$ cat config.mk
export PLATFORM = ihp-sg13g2
export DESIGN_NAME = matchblock_scheduler_flat
export DESIGN_NICKNAME = d
export VERILOG_FILES = /design/src/rtl/matchblock_pkg.sv /design/src/rtl/matchblock_scheduler_if.sv /design/src/rtl/mb_rr_arbiter.sv /design/src/rtl/matchblock_scheduler.sv /design/src/flat_wrapper.sv
export SDC_FILE = /design/constraint.sdc
export NUM_CORES = 1
export LEC_CHECK = 0
export BUFFER_PORTS_ARGS = -buffer_cell sg13g2_buf_2
export CAP_MARGIN = 20
export CORE_ASPECT_RATIO = 0.8
export CORE_MARGIN = 35
export CORE_UTILIZATION = 45
export DETAILED_ROUTE_END_ITERATION = 10
export PLACE_DENSITY_LB_ADDON = 0.1
export SETUP_SLACK_MARGIN = 0.2
export SLEW_MARGIN = 20
export SYNTH_ARGS = -nofsm -noshare
export SYNTH_HDL_FRONTEND = slang
export SYNTH_HIERARCHICAL = 1
export SYNTH_SLANG_ARGS = --single-unit
$ cat constraint.sdc
create_clock -name clk -period 1.8 [get_ports clk]
set_input_delay 0.36 -clock clk [delete_from_list [all_inputs] [get_ports clk]]
set_output_delay 0.36 -clock clk [all_outputs]
set_load 0.03 [all_outputs]
$ cat src/rtl/matchblock_pkg.sv
// Shared types and constants for the matchblock scheduler.
// Latency: n/a (types, constants and a helper function only).
// Backpressure: n/a.
package matchblock_pkg;

  localparam int MB_DATA_W    = 10;
  localparam int MB_PNODE_W   = 138;
  // Widest source tag needed for the largest supported slot count (16).
  localparam int MB_SRC_W_MAX = 4;
  localparam logic [15:0] MB_CNT_MAX = 16'hFFFF;

  typedef struct packed {
    logic [MB_DATA_W-1:0]    data;
    logic [MB_SRC_W_MAX-1:0] src;
  } mb_result_t;

  typedef enum logic {
    IDLE  = 1'b0,
    BCAST = 1'b1
  } dispatch_state_e;

  // Statistics counters stick at all-ones instead of wrapping.
  function automatic logic [15:0] sat_inc(input logic [15:0] v);
    return (v == MB_CNT_MAX) ? v : v + 16'd1;
  endfunction

endpackage

$ cat src/rtl/matchblock_scheduler_if.sv
// Handshake bundle between the scheduler, the packet-node source, the slots and the result sink.
// Latency: n/a (wiring only).
// Backpressure: valid/ready on the node path, valid/ack on the result paths.
interface matchblock_scheduler_if #(
  parameter int NUM_BLOCKS = 4,
  parameter int DATA_W     = 10,
  parameter int PNODE_W    = 138
);
  localparam int SRC_W = $clog2(NUM_BLOCKS);

  logic [PNODE_W-1:0]           pnode_data;
  logic                         pnode_valid;
  logic                         pnode_ready;

  logic [PNODE_W-1:0]           blk_pnode_data;
  logic [NUM_BLOCKS-1:0]        blk_pnode_valid;
  logic [NUM_BLOCKS-1:0]        blk_pnode_ready;

  logic [NUM_BLOCKS*DATA_W-1:0] blk_data_out;
  logic [NUM_BLOCKS-1:0]        blk_data_valid;
  logic [NUM_BLOCKS-1:0]        blk_data_ack;

  logic [DATA_W-1:0]            res_data;
  logic [SRC_W-1:0]             res_src;
  logic                         res_valid;
  logic                         res_ack;

  // Scheduler side.
  modport master (
    input  pnode_data, pnode_valid, blk_pnode_ready, blk_data_out, blk_data_valid, res_ack,
    output pnode_ready, blk_pnode_data, blk_pnode_valid, blk_data_ack, res_data, res_src, res_valid
  );

  // Environment side: node source, matchblock slots and result sink.
  modport slave (
    output pnode_data, pnode_valid, blk_pnode_ready, blk_data_out, blk_data_valid, res_ack,
    input  pnode_ready, blk_pnode_data, blk_pnode_valid, blk_data_ack, res_data, res_src, res_valid
  );

endinterface

$ cat src/rtl/mb_rr_arbiter.sv
// Round-robin pick: first set request at or above ptr, wrapping past N-1 back to 0.
// Latency: purely combinational.
// Backpressure: none; caller decides whether the grant is used.
module mb_rr_arbiter #(
  parameter int N = 4
) (
  input  logic [N-1:0]         req,
  input  logic [$clog2(N)-1:0] ptr,
  output logic [N-1:0]         grant,
  output logic [$clog2(N)-1:0] grant_idx,
  output logic                 any
);
  localparam int IW  = $clog2(N);
  localparam int IW1 = IW + 1;

  logic [IW1-1:0] k;
  logic           found;

  // Walk offsets 0..N-1 from ptr; index is reduced mod N so non-power-of-2 N wraps correctly.
  always_comb begin
    grant     = '0;
    grant_idx = '0;
    found     = 1'b0;
    k         = '0;
    for (int i = 0; i < N; i++) begin
      k = {1'b0, ptr} + IW1'(i);
      if (k >= IW1'(N)) begin
        k = k - IW1'(N);
      end
      if (!found && req[k[IW-1:0]]) begin
        found          = 1'b1;
        grant[k[IW-1:0]] = 1'b1;
        grant_idx      = k[IW-1:0];
      end
    end
  end

  assign any = |req;

endmodule

$ cat src/rtl/matchblock_scheduler.sv
// Broadcasts packet nodes to all enabled slots and merges slot results round-robin into one stream.
// Latency: node seen by slots 1 cycle after accept; result registered 1 cycle after its ack.
// Backpressure: node held until every enabled slot took it; results wait while output reg is full and not acked.
module matchblock_scheduler
  import matchblock_pkg::*;
#(
  parameter int NUM_BLOCKS = 4,
  parameter int DATA_W     = MB_DATA_W,
  parameter int PNODE_W    = MB_PNODE_W
) (
  input  logic                  clk,
  input  logic                  rst_n,
  input  logic [NUM_BLOCKS-1:0] slot_enable,
  matchblock_scheduler_if.master bus,
  output logic [15:0]           bcast_count,
  output logic [15:0]           drop_count
);
  localparam int SRC_W = $clog2(NUM_BLOCKS);

  // ---------------- dispatch path ----------------
  dispatch_state_e       state;
  logic [PNODE_W-1:0]    pnode_q;
  logic [NUM_BLOCKS-1:0] pending;
  logic [NUM_BLOCKS-1:0] pending_nxt;
  logic [NUM_BLOCKS-1:0] blk_vld;
  logic                  ready_q;
  logic                  active_q;
  logic                  accept;

  assign accept      = (state == IDLE) && ready_q && bus.pnode_valid;
  // Slot valid follows slot_enable combinationally so a slot disabled mid-broadcast drops at once.
  assign blk_vld     = (state == BCAST) ? (pending & slot_enable) : '0;
  assign pending_nxt = pending & slot_enable & ~(blk_vld & bus.blk_pnode_ready);

  assign bus.pnode_ready     = ready_q;
  assign bus.blk_pnode_data  = pnode_q;
  assign bus.blk_pnode_valid = blk_vld;

  // Dispatch FSM: capture a node in IDLE, hold it in BCAST until every enabled slot has taken it.
  always_ff @(posedge clk or negedge rst_n) begin
    if (!rst_n) begin
      state       <= IDLE;
      pnode_q     <= '0;
      pending     <= '0;
      ready_q     <= 1'b0;
      bcast_count <= '0;
      drop_count  <= '0;
    end else begin
      case (state)
        IDLE: begin
          ready_q <= 1'b1;
          if (accept) begin
            pnode_q <= bus.pnode_data;
            pending <= slot_enable;
            if (slot_enable != '0) begin
              state   <= BCAST;
              ready_q <= 1'b0;
            end else begin
              drop_count <= sat_inc(drop_count);
            end
          end
        end
        BCAST: begin
          pending <= pending_nxt;
          if (pending_nxt == '0) begin
            state       <= IDLE;
            ready_q     <= 1'b1;
            bcast_count <= sat_inc(bcast_count);
          end
        end
        default: begin
          state <= IDLE;
        end
      endcase
    end
  end

  // Marks the first cycle after reset release; keeps the combinational ack quiet during reset.
  always_ff @(posedge clk or negedge rst_n) begin
    if (!rst_n) begin
      active_q <= 1'b0;
    end else begin
      active_q <= 1'b1;
    end
  end

  // ---------------- collect path ----------------
  logic [NUM_BLOCKS-1:0] req;
  logic [NUM_BLOCKS-1:0] grant;
  logic [SRC_W-1:0]      grant_idx;
  logic [SRC_W-1:0]      rr_ptr;
  logic                  any;
  logic                  ld;
  logic [DATA_W-1:0]     res_data_q;
  logic [SRC_W-1:0]      res_src_q;
  logic                  res_valid_q;
  logic [DATA_W-1:0]     slot_dat [NUM_BLOCKS];

  for (genvar i = 0; i < NUM_BLOCKS; i++) begin : g_slot_dat
    assign slot_dat[i] = bus.blk_data_out[i*DATA_W +: DATA_W];
  end

  // Disabled or frozen slots never compete, even if they still hold valid.
  assign req = bus.blk_data_valid & slot_enable;

  mb_rr_arbiter #(
    .N (NUM_BLOCKS)
  ) u_arb (
    .req       (req),
    .ptr       (rr_ptr),
    .grant     (grant),
    .grant_idx (grant_idx),
    .any       (any)
  );

  // Load when the output register is empty or being drained this cycle.
  assign ld = active_q & (~res_valid_q | bus.res_ack) & any;

  assign bus.blk_data_ack = ld ? grant : '0;
  assign bus.res_data     = res_data_q;
  assign bus.res_src      = res_src_q;
  assign bus.res_valid    = res_valid_q;

  // Output register and round-robin pointer; pointer moves just past the slot granted.
  always_ff @(posedge clk or negedge rst_n) begin
    if (!rst_n) begin
      res_data_q  <= '0;
      res_src_q   <= '0;
      res_valid_q <= 1'b0;
      rr_ptr      <= '0;
    end else if (ld) begin
      res_data_q  <= slot_dat[grant_idx];
      res_src_q   <= grant_idx;
      res_valid_q <= 1'b1;
      rr_ptr      <= (grant_idx == SRC_W'(NUM_BLOCKS - 1)) ? '0 : grant_idx + 1'b1;
    end else if (bus.res_ack) begin
      res_valid_q <= 1'b0;
    end
  end

endmodule

$ cat src/flat_wrapper.sv
// flat-port wrapper written by rule: the top's interface ports become plain ports
module matchblock_scheduler_flat import matchblock_pkg::*;
#(
  parameter int NUM_BLOCKS = 4,
  parameter int DATA_W     = MB_DATA_W,
  parameter int PNODE_W    = MB_PNODE_W
)
  (clk, rst_n, slot_enable, bcast_count, drop_count, bus_pnode_data, bus_pnode_valid, bus_blk_pnode_ready, bus_blk_data_out, bus_blk_data_valid, bus_res_ack, bus_pnode_ready, bus_blk_pnode_data, bus_blk_pnode_valid, bus_blk_data_ack, bus_res_data, bus_res_src, bus_res_valid);
  matchblock_scheduler_if #(.NUM_BLOCKS(NUM_BLOCKS), .DATA_W(DATA_W), .PNODE_W(PNODE_W)) bus_i ();
  input  logic clk;
  input  logic rst_n;
  input  logic [NUM_BLOCKS-1:0] slot_enable;
  output logic [15:0] bcast_count;
  output logic [15:0] drop_count;
  input wire logic [$bits(bus_i.pnode_data)-1:0] bus_pnode_data;
  input wire logic [$bits(bus_i.pnode_valid)-1:0] bus_pnode_valid;
  input wire logic [$bits(bus_i.blk_pnode_ready)-1:0] bus_blk_pnode_ready;
  input wire logic [$bits(bus_i.blk_data_out)-1:0] bus_blk_data_out;
  input wire logic [$bits(bus_i.blk_data_valid)-1:0] bus_blk_data_valid;
  input wire logic [$bits(bus_i.res_ack)-1:0] bus_res_ack;
  output wire logic [$bits(bus_i.pnode_ready)-1:0] bus_pnode_ready;
  output wire logic [$bits(bus_i.blk_pnode_data)-1:0] bus_blk_pnode_data;
  output wire logic [$bits(bus_i.blk_pnode_valid)-1:0] bus_blk_pnode_valid;
  output wire logic [$bits(bus_i.blk_data_ack)-1:0] bus_blk_data_ack;
  output wire logic [$bits(bus_i.res_data)-1:0] bus_res_data;
  output wire logic [$bits(bus_i.res_src)-1:0] bus_res_src;
  output wire logic [$bits(bus_i.res_valid)-1:0] bus_res_valid;
  assign bus_i.pnode_data = bus_pnode_data;
  assign bus_i.pnode_valid = bus_pnode_valid;
  assign bus_i.blk_pnode_ready = bus_blk_pnode_ready;
  assign bus_i.blk_data_out = bus_blk_data_out;
  assign bus_i.blk_data_valid = bus_blk_data_valid;
  assign bus_i.res_ack = bus_res_ack;
  assign bus_pnode_ready = bus_i.pnode_ready;
  assign bus_blk_pnode_data = bus_i.blk_pnode_data;
  assign bus_blk_pnode_valid = bus_i.blk_pnode_valid;
  assign bus_blk_data_ack = bus_i.blk_data_ack;
  assign bus_res_data = bus_i.res_data;
  assign bus_res_src = bus_i.res_src;
  assign bus_res_valid = bus_i.res_valid;
  matchblock_scheduler #(.NUM_BLOCKS(NUM_BLOCKS), .DATA_W(DATA_W), .PNODE_W(PNODE_W)) u_core (.clk(clk), .rst_n(rst_n), .slot_enable(slot_enable), .bus(bus_i), .bcast_count(bcast_count), .drop_count(drop_count));
endmodule
==> impl_summary.log, run 1 <==
[metrics] status: complete, but fails checks
[metrics] violated checks: max-fanout violations
[metrics] vias in the first global route: 6908
[metrics] area growth from synthesis to final layout: 36.4%
[metrics] number of register bits inferred by synthesis: 192
[metrics] number of buffers added to fix hold violations after cts: 0
[metrics] number of cell rows: 42
[metrics] initial antenna violation count: 0
[metrics] CTS clk-pin slew, worst paths: 0.03 ns
[metrics] final-layout setup total negative slack: 0 ns
[metrics] first-pass GRT wire length: 59.4 mm
[metrics] post-synth top area share: 63.6%
[metrics] worst vdd ir: 18.9 mV
[metrics] Sink Count: 192
[metrics] post-detailed-route DRC marker count: 0
[metrics] detailed-route vias per instance: 6.03
[metrics] Worst path slowest cell: and2_1
[metrics] yosys synthesis warning count: 5
[metrics] total power density per cell area: 908 nW/um^2
[metrics] Setup crit end kind: output pin
[metrics] Cell variety after synth: 32
[metrics] core footprint: 32200 um^2
[metrics] DRT antenna net count: 0
[metrics] last weighted congestion value of the routability-driven placer: 0.631
[metrics] DP Wirelength: 36.5 mm
[metrics] Final Net Count: 1250
[metrics] total of endpoints with negative setup slack in the final report: 0
[metrics] Peak Freq: 661 MHz
[metrics] part of the Yosys area used for sequential elements: 63.6%
[metrics] number of buffers inserted during clock tree synthesis: 49
[metrics] transition at the pin with the smallest max-transition slack: 0.362 ns
[metrics] Setup crit start kind: input port
[metrics] final count of hold timing violations: 0
[metrics] largest area contributor in the netlist: dfrbpq_1
[metrics] clock tree from TritonCTS: built
[metrics] buffer and inverter count on the worst path: 3
[metrics] RSZ-0062 raised after global routing: true
[metrics] # Taps: 0
[metrics] routed via count: 6352
[metrics] Cell Area, Placed: 18600 um^2
[metrics] Layout Utilization: 62.8%
[metrics] worst min-delay path startpoint: bus_blk_pnode_ready[3]
[metrics] most frequent cells after synthesis: 192 x dfrbpq_1, 164 x mux2_1, 29 x buf_1
[metrics] global route total overflow: 0
[metrics] pins over their fanout limit: 1
[metrics] family with the most delay on the worst path: simple AND/OR/NAND/NOR gates
[metrics] total inserted antenna cells: 0
[metrics] worst r2r src: u_core/bus.pnode_ready
[metrics] maximum count of clock buffers along a single path: 3
[metrics] Horiz. Die Dim: 273 um
[metrics] cell leakage power: 923 nW
[metrics] relative slew slack: 85.6%
[metrics] ordered list of cells on the worst path: buf_2 -> and2_1 -> inv_2 -> nand3_1 -> nand2_1 -> nor2b_2 -> and2_1 -> buf_4
[metrics] root buffer selected by CTS: buf_8
[metrics] max incr delay on CP: 0.16 ns
[metrics] Die Y-Extent: 232 um
[metrics] worst setup path startpoint: slot_enable[2]
[metrics] DR iter-0 viols: 258
[metrics] per-instance average area after synthesis: 25.7 um^2
[metrics] area of all placed cells without fillers: 20200 um^2
[metrics] Crit path arrival time: 1.15 ns
[metrics] starting density of the core: 46.0%
[metrics] most numerous cell on the critical path: and2_1
[metrics] leading cell type by number of instances after synthesis: dfrbpq_1
[metrics] pin count of the biggest net entering global routing: 17
[metrics] category of the critical setup timing path: in -> out
[metrics] sum of internal, switching and leakage power: 18.3 mW
[metrics] full die area: 63300 um^2
[metrics] data required time at the worst endpoint: 1.44 ns
[metrics] Tot GR Track Use: 8.62%
[metrics] share of post-route cells with drive strength above 1: 43.7%
[metrics] time the worst path needs with I/O delays and setup: 1.51 ns
[metrics] final routed wire length divided by cell count: 41.0 um
[metrics] maximum fanout along the worst path: 6
[metrics] Syn Inst Count: 576
[metrics] total iterations of the first detailed-routing run: 4
[metrics] class of the most critical hold timing path: in -> reg
[metrics] Clock Latency Late Sink: 0.37 ns
[metrics] leading register cell type out of synthesis: dfrbpq_1
[metrics] Final Routed Wirelength: 43.3 mm
[metrics] Port Buf Inserts: 385
[metrics] I/O pins: 386
[metrics] count of H-tree levels built during CTS: 5
[metrics] final count of pins violating max slew: 0
[metrics] cell types with the largest area share after synthesis: dfrbpq_1 64%, mux2_1 20%, mux4_1 2.6%
[metrics] period utilisation layout: 84.0%
[metrics] clk_skew: 0.00373 ns
[metrics] mapped cell area: 14800 um^2
[metrics] max capacitance violation total: 0
[metrics] post-synthesis net count: 770
==> through the flow <==
stage | std cells | hold WS (ns) | setup slack (ns)
after floorplan | 576 | 0.274 | 0.249
after global placement | 1001 | 0.281 | 0.121
after detailed placement | 1002 | 0.287 | 0.0462
after CTS | 1051 | 0.135 | 0.194
after global routing | 1054 | 0.139 | 0.177
final | 1054 | 0.159 | 0.287
==> worst paths after layout <==
kind	to	slack (ns)	cells after the start
worst max-delay path	bus_blk_data_ack[0]	0.29	8
worst min-delay path	u_core/pending[3]	0.16	2
worst max register to register	u_core/bus.blk_pnode_data[2]	0.32	6
worst min register to register	u_core/bcast_count[3]	0.29	1
max in group asynchronous	u_core/bus.blk_pnode_data[30]	0.90	5
min in group asynchronous	u_core/bus.res_data[2]	0.41	2
==> placed cells by master (no fill, tap or decap), types with 6 or more instances in the layout <==
cell / instances
xnor2_1: 15
a21oi_1: 13
and2_1: 13
inv_1: 9
buf_1: 60
nand3_1: 14
and4_1: 6
mux2_1: 164
a21o_1: 6
mux4_1: 10
nand2_1: 21
dfrbpq_1: 191
o21ai_1: 11
nor2_1: 7
nand4_1: 15
buf_2: 398
and3_1: 9
buf_16: 16
buf_8: 35
nand2b_1: 6
==> flip-flops by register name, summed over array words and instances, names as in the netlist <==
signal                     flops
u_core/bus.blk_pnode_data    138
u_core/pending                 4
u_core/state                   1
u_core/bus.res_valid           1
u_core/rr_ptr                  2
u_core/bus.res_data           10
u_core/bus.pnode_ready         1
u_core/active_q                1
u_core/bcast_count            16
u_core/bus.res_src             2
u_core/drop_count             16
==> per-layer routing <==
layer   wire, um  vias up  track usage (%)
Metal1         -     3187                -
Metal2     23400     3055             21.1
Metal3     19100      110             13.8
Metal4       659        0            0.213
Metal5         0        -                0
==> kinds of logic (layout without fill, tap and decap cells) <==
kind of cell    count (synthesis)  count (layout)  share of synthesized area [%]
flops                         192             192                           63.6
mux                           174             174                           22.7
simple gates                  115             115                           7.64
buf+inv                        44             522                           2.21
compound gates                 35              35                           2.39
xor+xnor                       15              15                           1.47
other cells                     1               1                         0.0490
==> timing repair <==
item                       in CTS  in global routing
gates cloned                    0                  0
setup endpoints to repair       4                 24
resized for setup               2                 15
setup buffers                   0                  3
pin swaps                       0                  3
==> final cells by class <==
cell class                 count  area (um^2)
fill                        1526        12000
sequential                   192         9410
multi-input combinational    339         5080
timing repair buffer         462         4120
clock buffer                  49         1500
inverter                      11         63.5
tie                            1         7.26
==> worst reg2reg max path: stages, from the launching register on <==
cell and delay (ns):
dfrbpq_1 0.23, nand3b_1 0.09, buf_1 0.19, buf_1 0.17, buf_1 0.23, buf_1 0.24
mux2_1 0.21
==> power breakdown <==
group          switching [mW]  internal (mW)  total (mW)
combinational            3.18           2.36        5.54
sequential              0.651           8.21        8.86
clock                    1.29           2.64        3.93
Note: power is estimated with default switching activity, not from simulation.
==> inputs of run 2 (changes only) <==
Clock period 1.8 ns to 1.48 ns, I/O delays scaled along.
==> run 2 against run 1 <==
Compared with the run above: the flow still finishes with violations (max-fanout violations); sequential share of layout area decreased by 1.2 points; flip-flop and latch count did not move; sequential power rose by 22%; worst hold slack lost 0.065 ns; non-clock buffer count grew 37; total power up 23%; design area grew 2.8%.
==> impl_summary.log, run 2 (same netlist as run 1, synthesis figures left out) <==
[metrics] status: complete, but fails checks (unchanged)
[metrics] violated checks: max-fanout violations (unchanged)
[metrics] max capacitance violation total: 0 (unchanged)
[metrics] max incr delay on CP: 0.17 ns (was 0.16 ns)
[metrics] area of combinational cells with multiple inputs: 5110 um^2 (was 5080 um^2)
[metrics] cell total after placement: 1026 (was 1002)
[metrics] Horiz. Die Dim: 273 um (unchanged)
[metrics] commonest cells after routing, fill and taps aside: 400 x buf_2, 185 x dfrbpq_1, 164 x mux2_1 (was 398 x buf_2, 191 x dfrbpq_1, 164 x mux2_1)
[metrics] Final Net Count: 1287 (was 1250)
[metrics] cell leakage power: 900 nW (was 923 nW)
[metrics] final-layout setup total negative slack: 0 ns (unchanged)
[metrics] relative slew slack: 89.7% (was 85.6%)
[metrics] routed via count: 6471 (was 6352)
[metrics] number of flip-flops under the largest register name: 138 (unchanged)
[metrics] Cell Area, Placed: 18800 um^2 (was 18600 um^2)
[metrics] ordered list of cells on the worst path: buf_2 -> and2_2 -> buf_1 -> inv_1 -> nand2_1 -> a221oi_1 -> and2_2 -> buf_8 (was buf_2 -> and2_1 -> inv_2 -> nand3_1 -> nand2_1 -> nor2b_2 -> and2_1 -> buf_4)
[metrics] period utilisation layout: 97.4%
[metrics] I/O pins: 386 (unchanged)
[metrics] share of post-route cells with drive strength above 1: 45.3% (was 43.7%)
[metrics] total inserted antenna cells: 0 (unchanged)
[metrics] RSZ-0062 raised after global routing: true (unchanged)
[metrics] maximum count of clock buffers along a single path: 3 (unchanged)
[metrics] Crit path arrival time: 1.15 ns (about the same)
[metrics] Worst path slowest cell: a221oi_1 (was and2_1)
[metrics] count of H-tree levels built during CTS: 5 (unchanged)
[metrics] class of the most critical hold timing path: in -> reg (unchanged)
[metrics] clock tree from TritonCTS: built (unchanged)
[metrics] vias in the first global route: 7008 (was 6908)
[metrics] category of the critical setup timing path: in -> out (unchanged)
[metrics] first-pass GRT wire length: 60.4 mm (was 59.4 mm)
[metrics] DP Wirelength: 36.9 mm (was 36.5 mm)
[metrics] pin count of the biggest net entering global routing: 17 (unchanged)
[metrics] detailed-route vias per instance: 5.93 (was 6.03)
[metrics] Peak Freq: 694 MHz
[metrics] register cell area after layout: 9420 um^2 (was 9410 um^2)
[metrics] core footprint: 32200 um^2 (unchanged)
[metrics] Clock Latency Late Sink: 0.37 ns (about the same)
[metrics] Setup crit start kind: input port (unchanged)
[metrics] sum of internal, switching and leakage power: 22.5 mW (was 18.3 mW)
[metrics] final count of pins violating max slew: 0 (unchanged)
[metrics] worst r2r src: u_core/rr_ptr[1] (was u_core/bus.pnode_ready)
[metrics] starting density of the core: 46.0% (unchanged)
[metrics] buffer and inverter count on the worst path: 4 (was 3)
[metrics] total of endpoints with negative setup slack in the final report: 0 (unchanged)
[metrics] root buffer selected by CTS: buf_8 (unchanged)
[metrics] time the worst path needs with I/O delays and setup: 1.44 ns
[metrics] area of all placed cells without fillers: 20800 um^2 (was 20200 um^2)
[metrics] Die Y-Extent: 232 um (unchanged)
[metrics] last weighted congestion value of the routability-driven placer: 0.641 (was 0.631)
[metrics] Sink Count: 192 (unchanged)
[metrics] Tot GR Track Use: 8.75% (was 8.62%)
[metrics] total power density per cell area: 1090 nW/um^2 (was 908 nW/um^2)
[metrics] commonest non-fill, non-tap cell in the layout: buf_2 (unchanged)
[metrics] most numerous cell on the critical path: and2_2 (was and2_1)
[metrics] transition at the pin with the smallest max-transition slack: 0.258 ns (was 0.362 ns)
[metrics] family with the most delay on the worst path: buffers and inverters (was simple AND/OR/NAND/NOR gates)
[metrics] Port Buf Inserts: 385 (unchanged)
[metrics] total iterations of the first detailed-routing run: 4 (unchanged)
[metrics] DRT antenna net count: 0 (unchanged)
[metrics] number of cell rows: 42 (unchanged)
[metrics] # Taps: 0 (unchanged)
[metrics] Final Routed Wirelength: 44.0 mm (was 43.3 mm)
[metrics] final count of hold timing violations: 0 (unchanged)
[metrics] number of buffers inserted during clock tree synthesis: 49 (unchanged)
[metrics] worst vdd ir: 25.5 mV (was 18.9 mV)
[metrics] pins over their fanout limit: 1 (unchanged)
[metrics] final routed wire length divided by cell count: 40.4 um (was 41.0 um)
[metrics] number of buffers added to fix hold violations after cts: 0 (unchanged)
[metrics] CTS clk-pin slew, worst paths: 0.03 ns (about the same)
[metrics] data required time at the worst endpoint: 1.18 ns (was 1.44 ns)
[metrics] worst setup path startpoint: slot_enable[0] (was slot_enable[2])
[metrics] clk_skew: 0.0114 ns (was 0.00373 ns)
[metrics] worst min-delay path startpoint: bus_blk_pnode_ready[3] (unchanged)
[metrics] number of standard cells in the layout, taps in and fillers out: 1091 (was 1054)
[metrics] area growth from synthesis to final layout: 40.2% (was 36.4%)
[metrics] Setup crit end kind: output pin (unchanged)
[metrics] post-detailed-route DRC marker count: 0 (unchanged)
[metrics] maximum fanout along the worst path: 4 (was 6)
[metrics] full die area: 63300 um^2 (unchanged)
[metrics] Layout fillers: 1486 (was 1526)
[metrics] global route total overflow: 0 (unchanged)
[metrics] initial antenna violation count: 0 (unchanged)
[metrics] DR iter-0 viols: 299 (was 258)
run 2: worst paths after layout:
path / to / slack, ns / cells after the start
max in group asynchronous: u_core/bus.blk_pnode_data[88] / 0.70 / 4
min in group asynchronous: u_core/bus.blk_pnode_data[53] / 0.30 / 2
worst min register to register: u_core/bcast_count[10] / 0.29 / 1
worst max register to register: u_core/bus.res_data[1] / 0.23 / 8
worst min-delay path: u_core/pending[3] / 0.09 / 2
worst max-delay path: bus_blk_data_ack[1] / 0.04 / 8
run 2: repair_timing:
action,4_1_cts,5_1_grt
gates resized for setup,29,23
pin swaps,6,6
endpoints found under the setup margin,20,63
setup buffers,8,8
run 2: worst register-to-register path, stage delays in order (launching register included):
cell	delay [ns]
dfrbpq_2	0.22
nand2b_1	0.09
buf_1	0.07
a21oi_1	0.08
nor3_2	0.13
buf_8	0.11
buf_1	0.09
mux4_1	0.23
mux2_1	0.11
run 2: area by class of cell:
type | instances | area share [%]
sequential | 192 | 45.4
multi-input combinational | 339 | 24.6
timing repair buffer | 499 | 22.4
clock buffer | 49 | 7.25
inverter | 11 | 0.306
tie | 1 | 0.0350
run 2: layer usage:
metal	share of wire, %	wire length [um]	vias up	GRT usage, %
Metal5	0	0	-	0
Metal4	1.5	650	0	0.0797
Metal3	45	19800	86	14.3
Metal2	54	23600	3112	21.2
Metal1	-	-	3273	-
run 2: metrics by stage:
step	hold slack (ns)	setup WS [ns]	utilization, %
4_1_cts	0.0660	0.0342	63.9
5_1_grt	0.0564	-0.0359	64.5
6_report	0.0937	0.0390	64.5
3_5_place_dp	0.292	-0.0445	58.6
2_1_floorplan	0.274	-0.00165	-
3_3_place_gp	0.284	0.0541	58.6
run 2: report_power, final:
part	total, mW	switching [mW]	internal, mW
clock	4.76	1.56	3.21
combinational	7.00	3.96	3.04
sequential	10.8	0.782	9.99
total	22.5	6.30	16.2
==> inputs of run 3 (changes only) <==
Settings changed: CORE_UTILIZATION 45 to 50.
Clock period 1.48 ns to 1.8 ns, I/O delays scaled along.
==> run 3 against run 2 <==
Compared with the run above: the flow still finishes with violations (max-fanout violations); via count grew 0.49%; non-clock buffer count shrank 42; largest power group unchanged; combinational power shrank 20%; clock power shrank 18%; clock-buffer cell count is the same; utilization grew 6.5 points.
==> impl_summary.log, run 3 (same netlist as run 1, synthesis figures left out) <==
[metrics] detailed-route vias per instance: 6.20 (was 5.93)
[metrics] cell leakage power: 692 nW (was 900 nW)
[metrics] worst vdd ir: 12.2 mV (was 25.5 mV)
[metrics] RSZ-0062 raised after global routing: false (was true)
[metrics] Peak Freq: 653 MHz
[metrics] DRT antenna net count: 0 (unchanged)
[metrics] sum of internal, switching and leakage power: 18.4 mW (was 22.5 mW)
[metrics] area growth from synthesis to final layout: 35.8% (was 40.2%)
[metrics] share of post-route cells with drive strength above 1: 42.8% (was 45.3%)
[metrics] commonest non-fill, non-tap cell in the layout: buf_2 (unchanged)
[metrics] maximum count of clock buffers along a single path: 3 (unchanged)
[metrics] first-pass GRT wire length: 60.0 mm (was 60.4 mm)
[metrics] pin count of the biggest net entering global routing: 17 (unchanged)
[metrics] Horiz. Die Dim: 262 um (was 273 um)
[metrics] number of buffers inserted during clock tree synthesis: 49 (unchanged)
[metrics] maximum fanout along the worst path: 5 (was 4)
[metrics] Setup crit start kind: input port (unchanged)
[metrics] final count of hold timing violations: 0 (unchanged)
[metrics] global route total overflow: 0 (unchanged)
[metrics] total stage count of the critical path: 8 (unchanged)
[metrics] routed via count: 6503 (was 6471)
[metrics] # Taps: 0 (unchanged)
[metrics] total iterations of the first detailed-routing run: 5 (was 4)
[metrics] final routed wire length divided by cell count: 41.5 um (was 40.4 um)
[metrics] starting density of the core: 52.3% (was 46.0%)
[metrics] Die Y-Extent: 224 um (was 232 um)
[metrics] Crit path arrival time: 1.17 ns (was 1.15 ns)
[metrics] max incr delay on CP: 0.16 ns (was 0.17 ns)
[metrics] Crit Reg-Reg Endpoint: u_core/drop_count[6] (was u_core/bus.res_data[1])
[metrics] pins over their fanout limit: 1 (unchanged)
[metrics] vias in the first global route: 6875 (was 7008)
[metrics] violated checks: max-fanout violations (unchanged)
[metrics] Final Net Count: 1245 (was 1287)
[metrics] total of endpoints with negative setup slack in the final report: 0 (unchanged)
[metrics] Clock Latency Late Sink: 0.38 ns (was 0.37 ns)
[metrics] clk_skew: 0.0116 ns (was 0.0114 ns)
[metrics] period utilisation layout: 85.1%
[metrics] Sink Count: 192 (unchanged)
[metrics] number of cell rows: 39 (was 42)
[metrics] clock tree from TritonCTS: built (unchanged)
[metrics] initial antenna violation count: 0 (unchanged)
[metrics] final-layout setup total negative slack: 0 ns (unchanged)
[metrics] area of all placed cells without fillers: 20100 um^2 (was 20800 um^2)
[metrics] buffer and inverter count on the worst path: 3 (was 4)
[metrics] worst setup path startpoint: slot_enable[2] (was slot_enable[0])
[metrics] data required time at the worst endpoint: 1.44 ns (was 1.18 ns)
[metrics] Cell Area, Placed: 18600 um^2 (was 18800 um^2)
[metrics] count of H-tree levels built during CTS: 5 (unchanged)
[metrics] Final Routed Wirelength: 43.5 mm (was 44.0 mm)
[metrics] termination of the worst setup path: bus_blk_data_ack[2] (was bus_blk_data_ack[1])
[metrics] last weighted congestion value of the routability-driven placer: 0.607 (was 0.641)
[metrics] max capacitance violation total: 0 (unchanged)
[metrics] number of flip-flops under the largest register name: 138 (unchanged)
[metrics] time the worst path needs with I/O delays and setup: 1.53 ns
[metrics] worst min-delay path startpoint: bus_blk_pnode_ready[3] (unchanged)
[metrics] class of the most critical hold timing path: in -> reg (unchanged)
[metrics] DP Wirelength: 36.9 mm (about the same)
[metrics] final count of pins violating max slew: 0 (unchanged)
[metrics] category of the critical setup timing path: in -> out (unchanged)
[metrics] worst r2r src: u_core/bus.pnode_ready (was u_core/rr_ptr[1])
[metrics] post-detailed-route DRC marker count: 0 (unchanged)
[metrics] worst hold margin: 0.167 ns (was 0.0937 ns)
[metrics] Layout fillers: 1196 (was 1486)
[metrics] Tot GR Track Use: 9.34% (was 8.75%)
[metrics] relative slew slack: 88.6% (was 89.7%)
[metrics] worst setup slack for register-to-register paths: 0.38 ns (was 0.23 ns)
[metrics] DR iter-0 viols: 305 (was 299)
[metrics] Port Buf Inserts: 385 (unchanged)
[metrics] full die area: 58700 um^2 (was 63300 um^2)
[metrics] core footprint: 28300 um^2 (was 32200 um^2)
[metrics] Layout Utilization: 71.0% (was 64.5%)
[metrics] family with the most delay on the worst path: simple AND/OR/NAND/NOR gates (was buffers and inverters)
[metrics] CTS clk-pin slew, worst paths: 0.03 ns (about the same)
[metrics] Setup crit end kind: output pin (unchanged)
[metrics] ordered list of cells on the worst path: buf_2 -> and2_1 -> inv_1 -> nand3_1 -> nand2_1 -> nor2b_2 -> and2_1 -> buf_2 (was buf_2 -> and2_2 -> buf_1 -> inv_1 -> nand2_1 -> a221oi_1 -> and2_2 -> buf_8)
[metrics] Worst path slowest cell: and2_1 (was a221oi_1)
[metrics] root buffer selected by CTS: buf_8 (unchanged)
[metrics] transition at the pin with the smallest max-transition slack: 0.285 ns (was 0.258 ns)
[metrics] cell depth of the worst flop-to-flop path: 5 (was 8)
[metrics] I/O pins: 386 (unchanged)
[metrics] commonest cells after routing, fill and taps aside: 392 x buf_2, 191 x dfrbpq_1, 164 x mux2_1 (was 400 x buf_2, 185 x dfrbpq_1, 164 x mux2_1)
[metrics] total power density per cell area: 915 nW/um^2 (was 1090 nW/um^2)
[metrics] total inserted antenna cells: 0 (unchanged)
[metrics] status: complete, but fails checks (unchanged)
[metrics] number of buffers added to fix hold violations after cts: 0 (unchanged)
## run 3: how the worst min path moves through the flow
stage	slack (ns)	to	depth (start not counted)
after global routing	0.12	u_core/bus.blk_pnode_data[68]	2
after CTS	0.14	u_core/pending[3]	2
after global placement	0.28	u_core/bcast_count[3]	1
after floorplan	0.27	u_core/bus.res_valid	2
after detailed placement	0.30	u_core/bcast_count[1]	1
final	0.17	u_core/pending[3]	2
## run 3: layout make-up
class	instances	area [um^2]	share of cell area, %
sequential	192	9410	46.8
inverter	11	59.9	0.298
tie	1	7.26	0.0361
clock buffer	49	1500	7.48
timing repair buffer	457	4060	20.2
multi-input combinational	339	5060	25.2
## run 3: timing repair
item                                   in CTS  in global routing
endpoints found under the hold margin       0                  0
resized for setup                           2                  3
setup endpoints to repair                   3                  4
setup buffers                               0                  2
## run 3: per-stage QoR
step	instances	setup slack [ns]
5_1_grt	1049	0.195
6_report	1049	0.269
3_5_place_dp	998	0.0441
4_1_cts	1047	0.211
3_3_place_gp	998	0.120
2_1_floorplan	576	0.249
## run 3: worst register-to-register path, delay by kind of cell, from the launching register on
family        cells  stage delay, ns
buf+inv           1            0.18
flops             1            0.26
mux               1            0.17
simple gates      3            0.68
## run 3: where the power goes
group	total [mW]	internal (mW)	switching (mW)
Combinational	5.63	2.35	3.28
Clock	3.91	2.64	1.28
Sequential	8.85	8.21	0.645
Total	18.4	13.2	5.20
## run 3: metal layers
metal   vias up  wire (um)  track usage [%]
Metal5        -         10                0
Metal4        6        863            0.121
Metal3      144      19000             14.7
Metal2     3167      23600             23.3
Metal1     3186          -                -
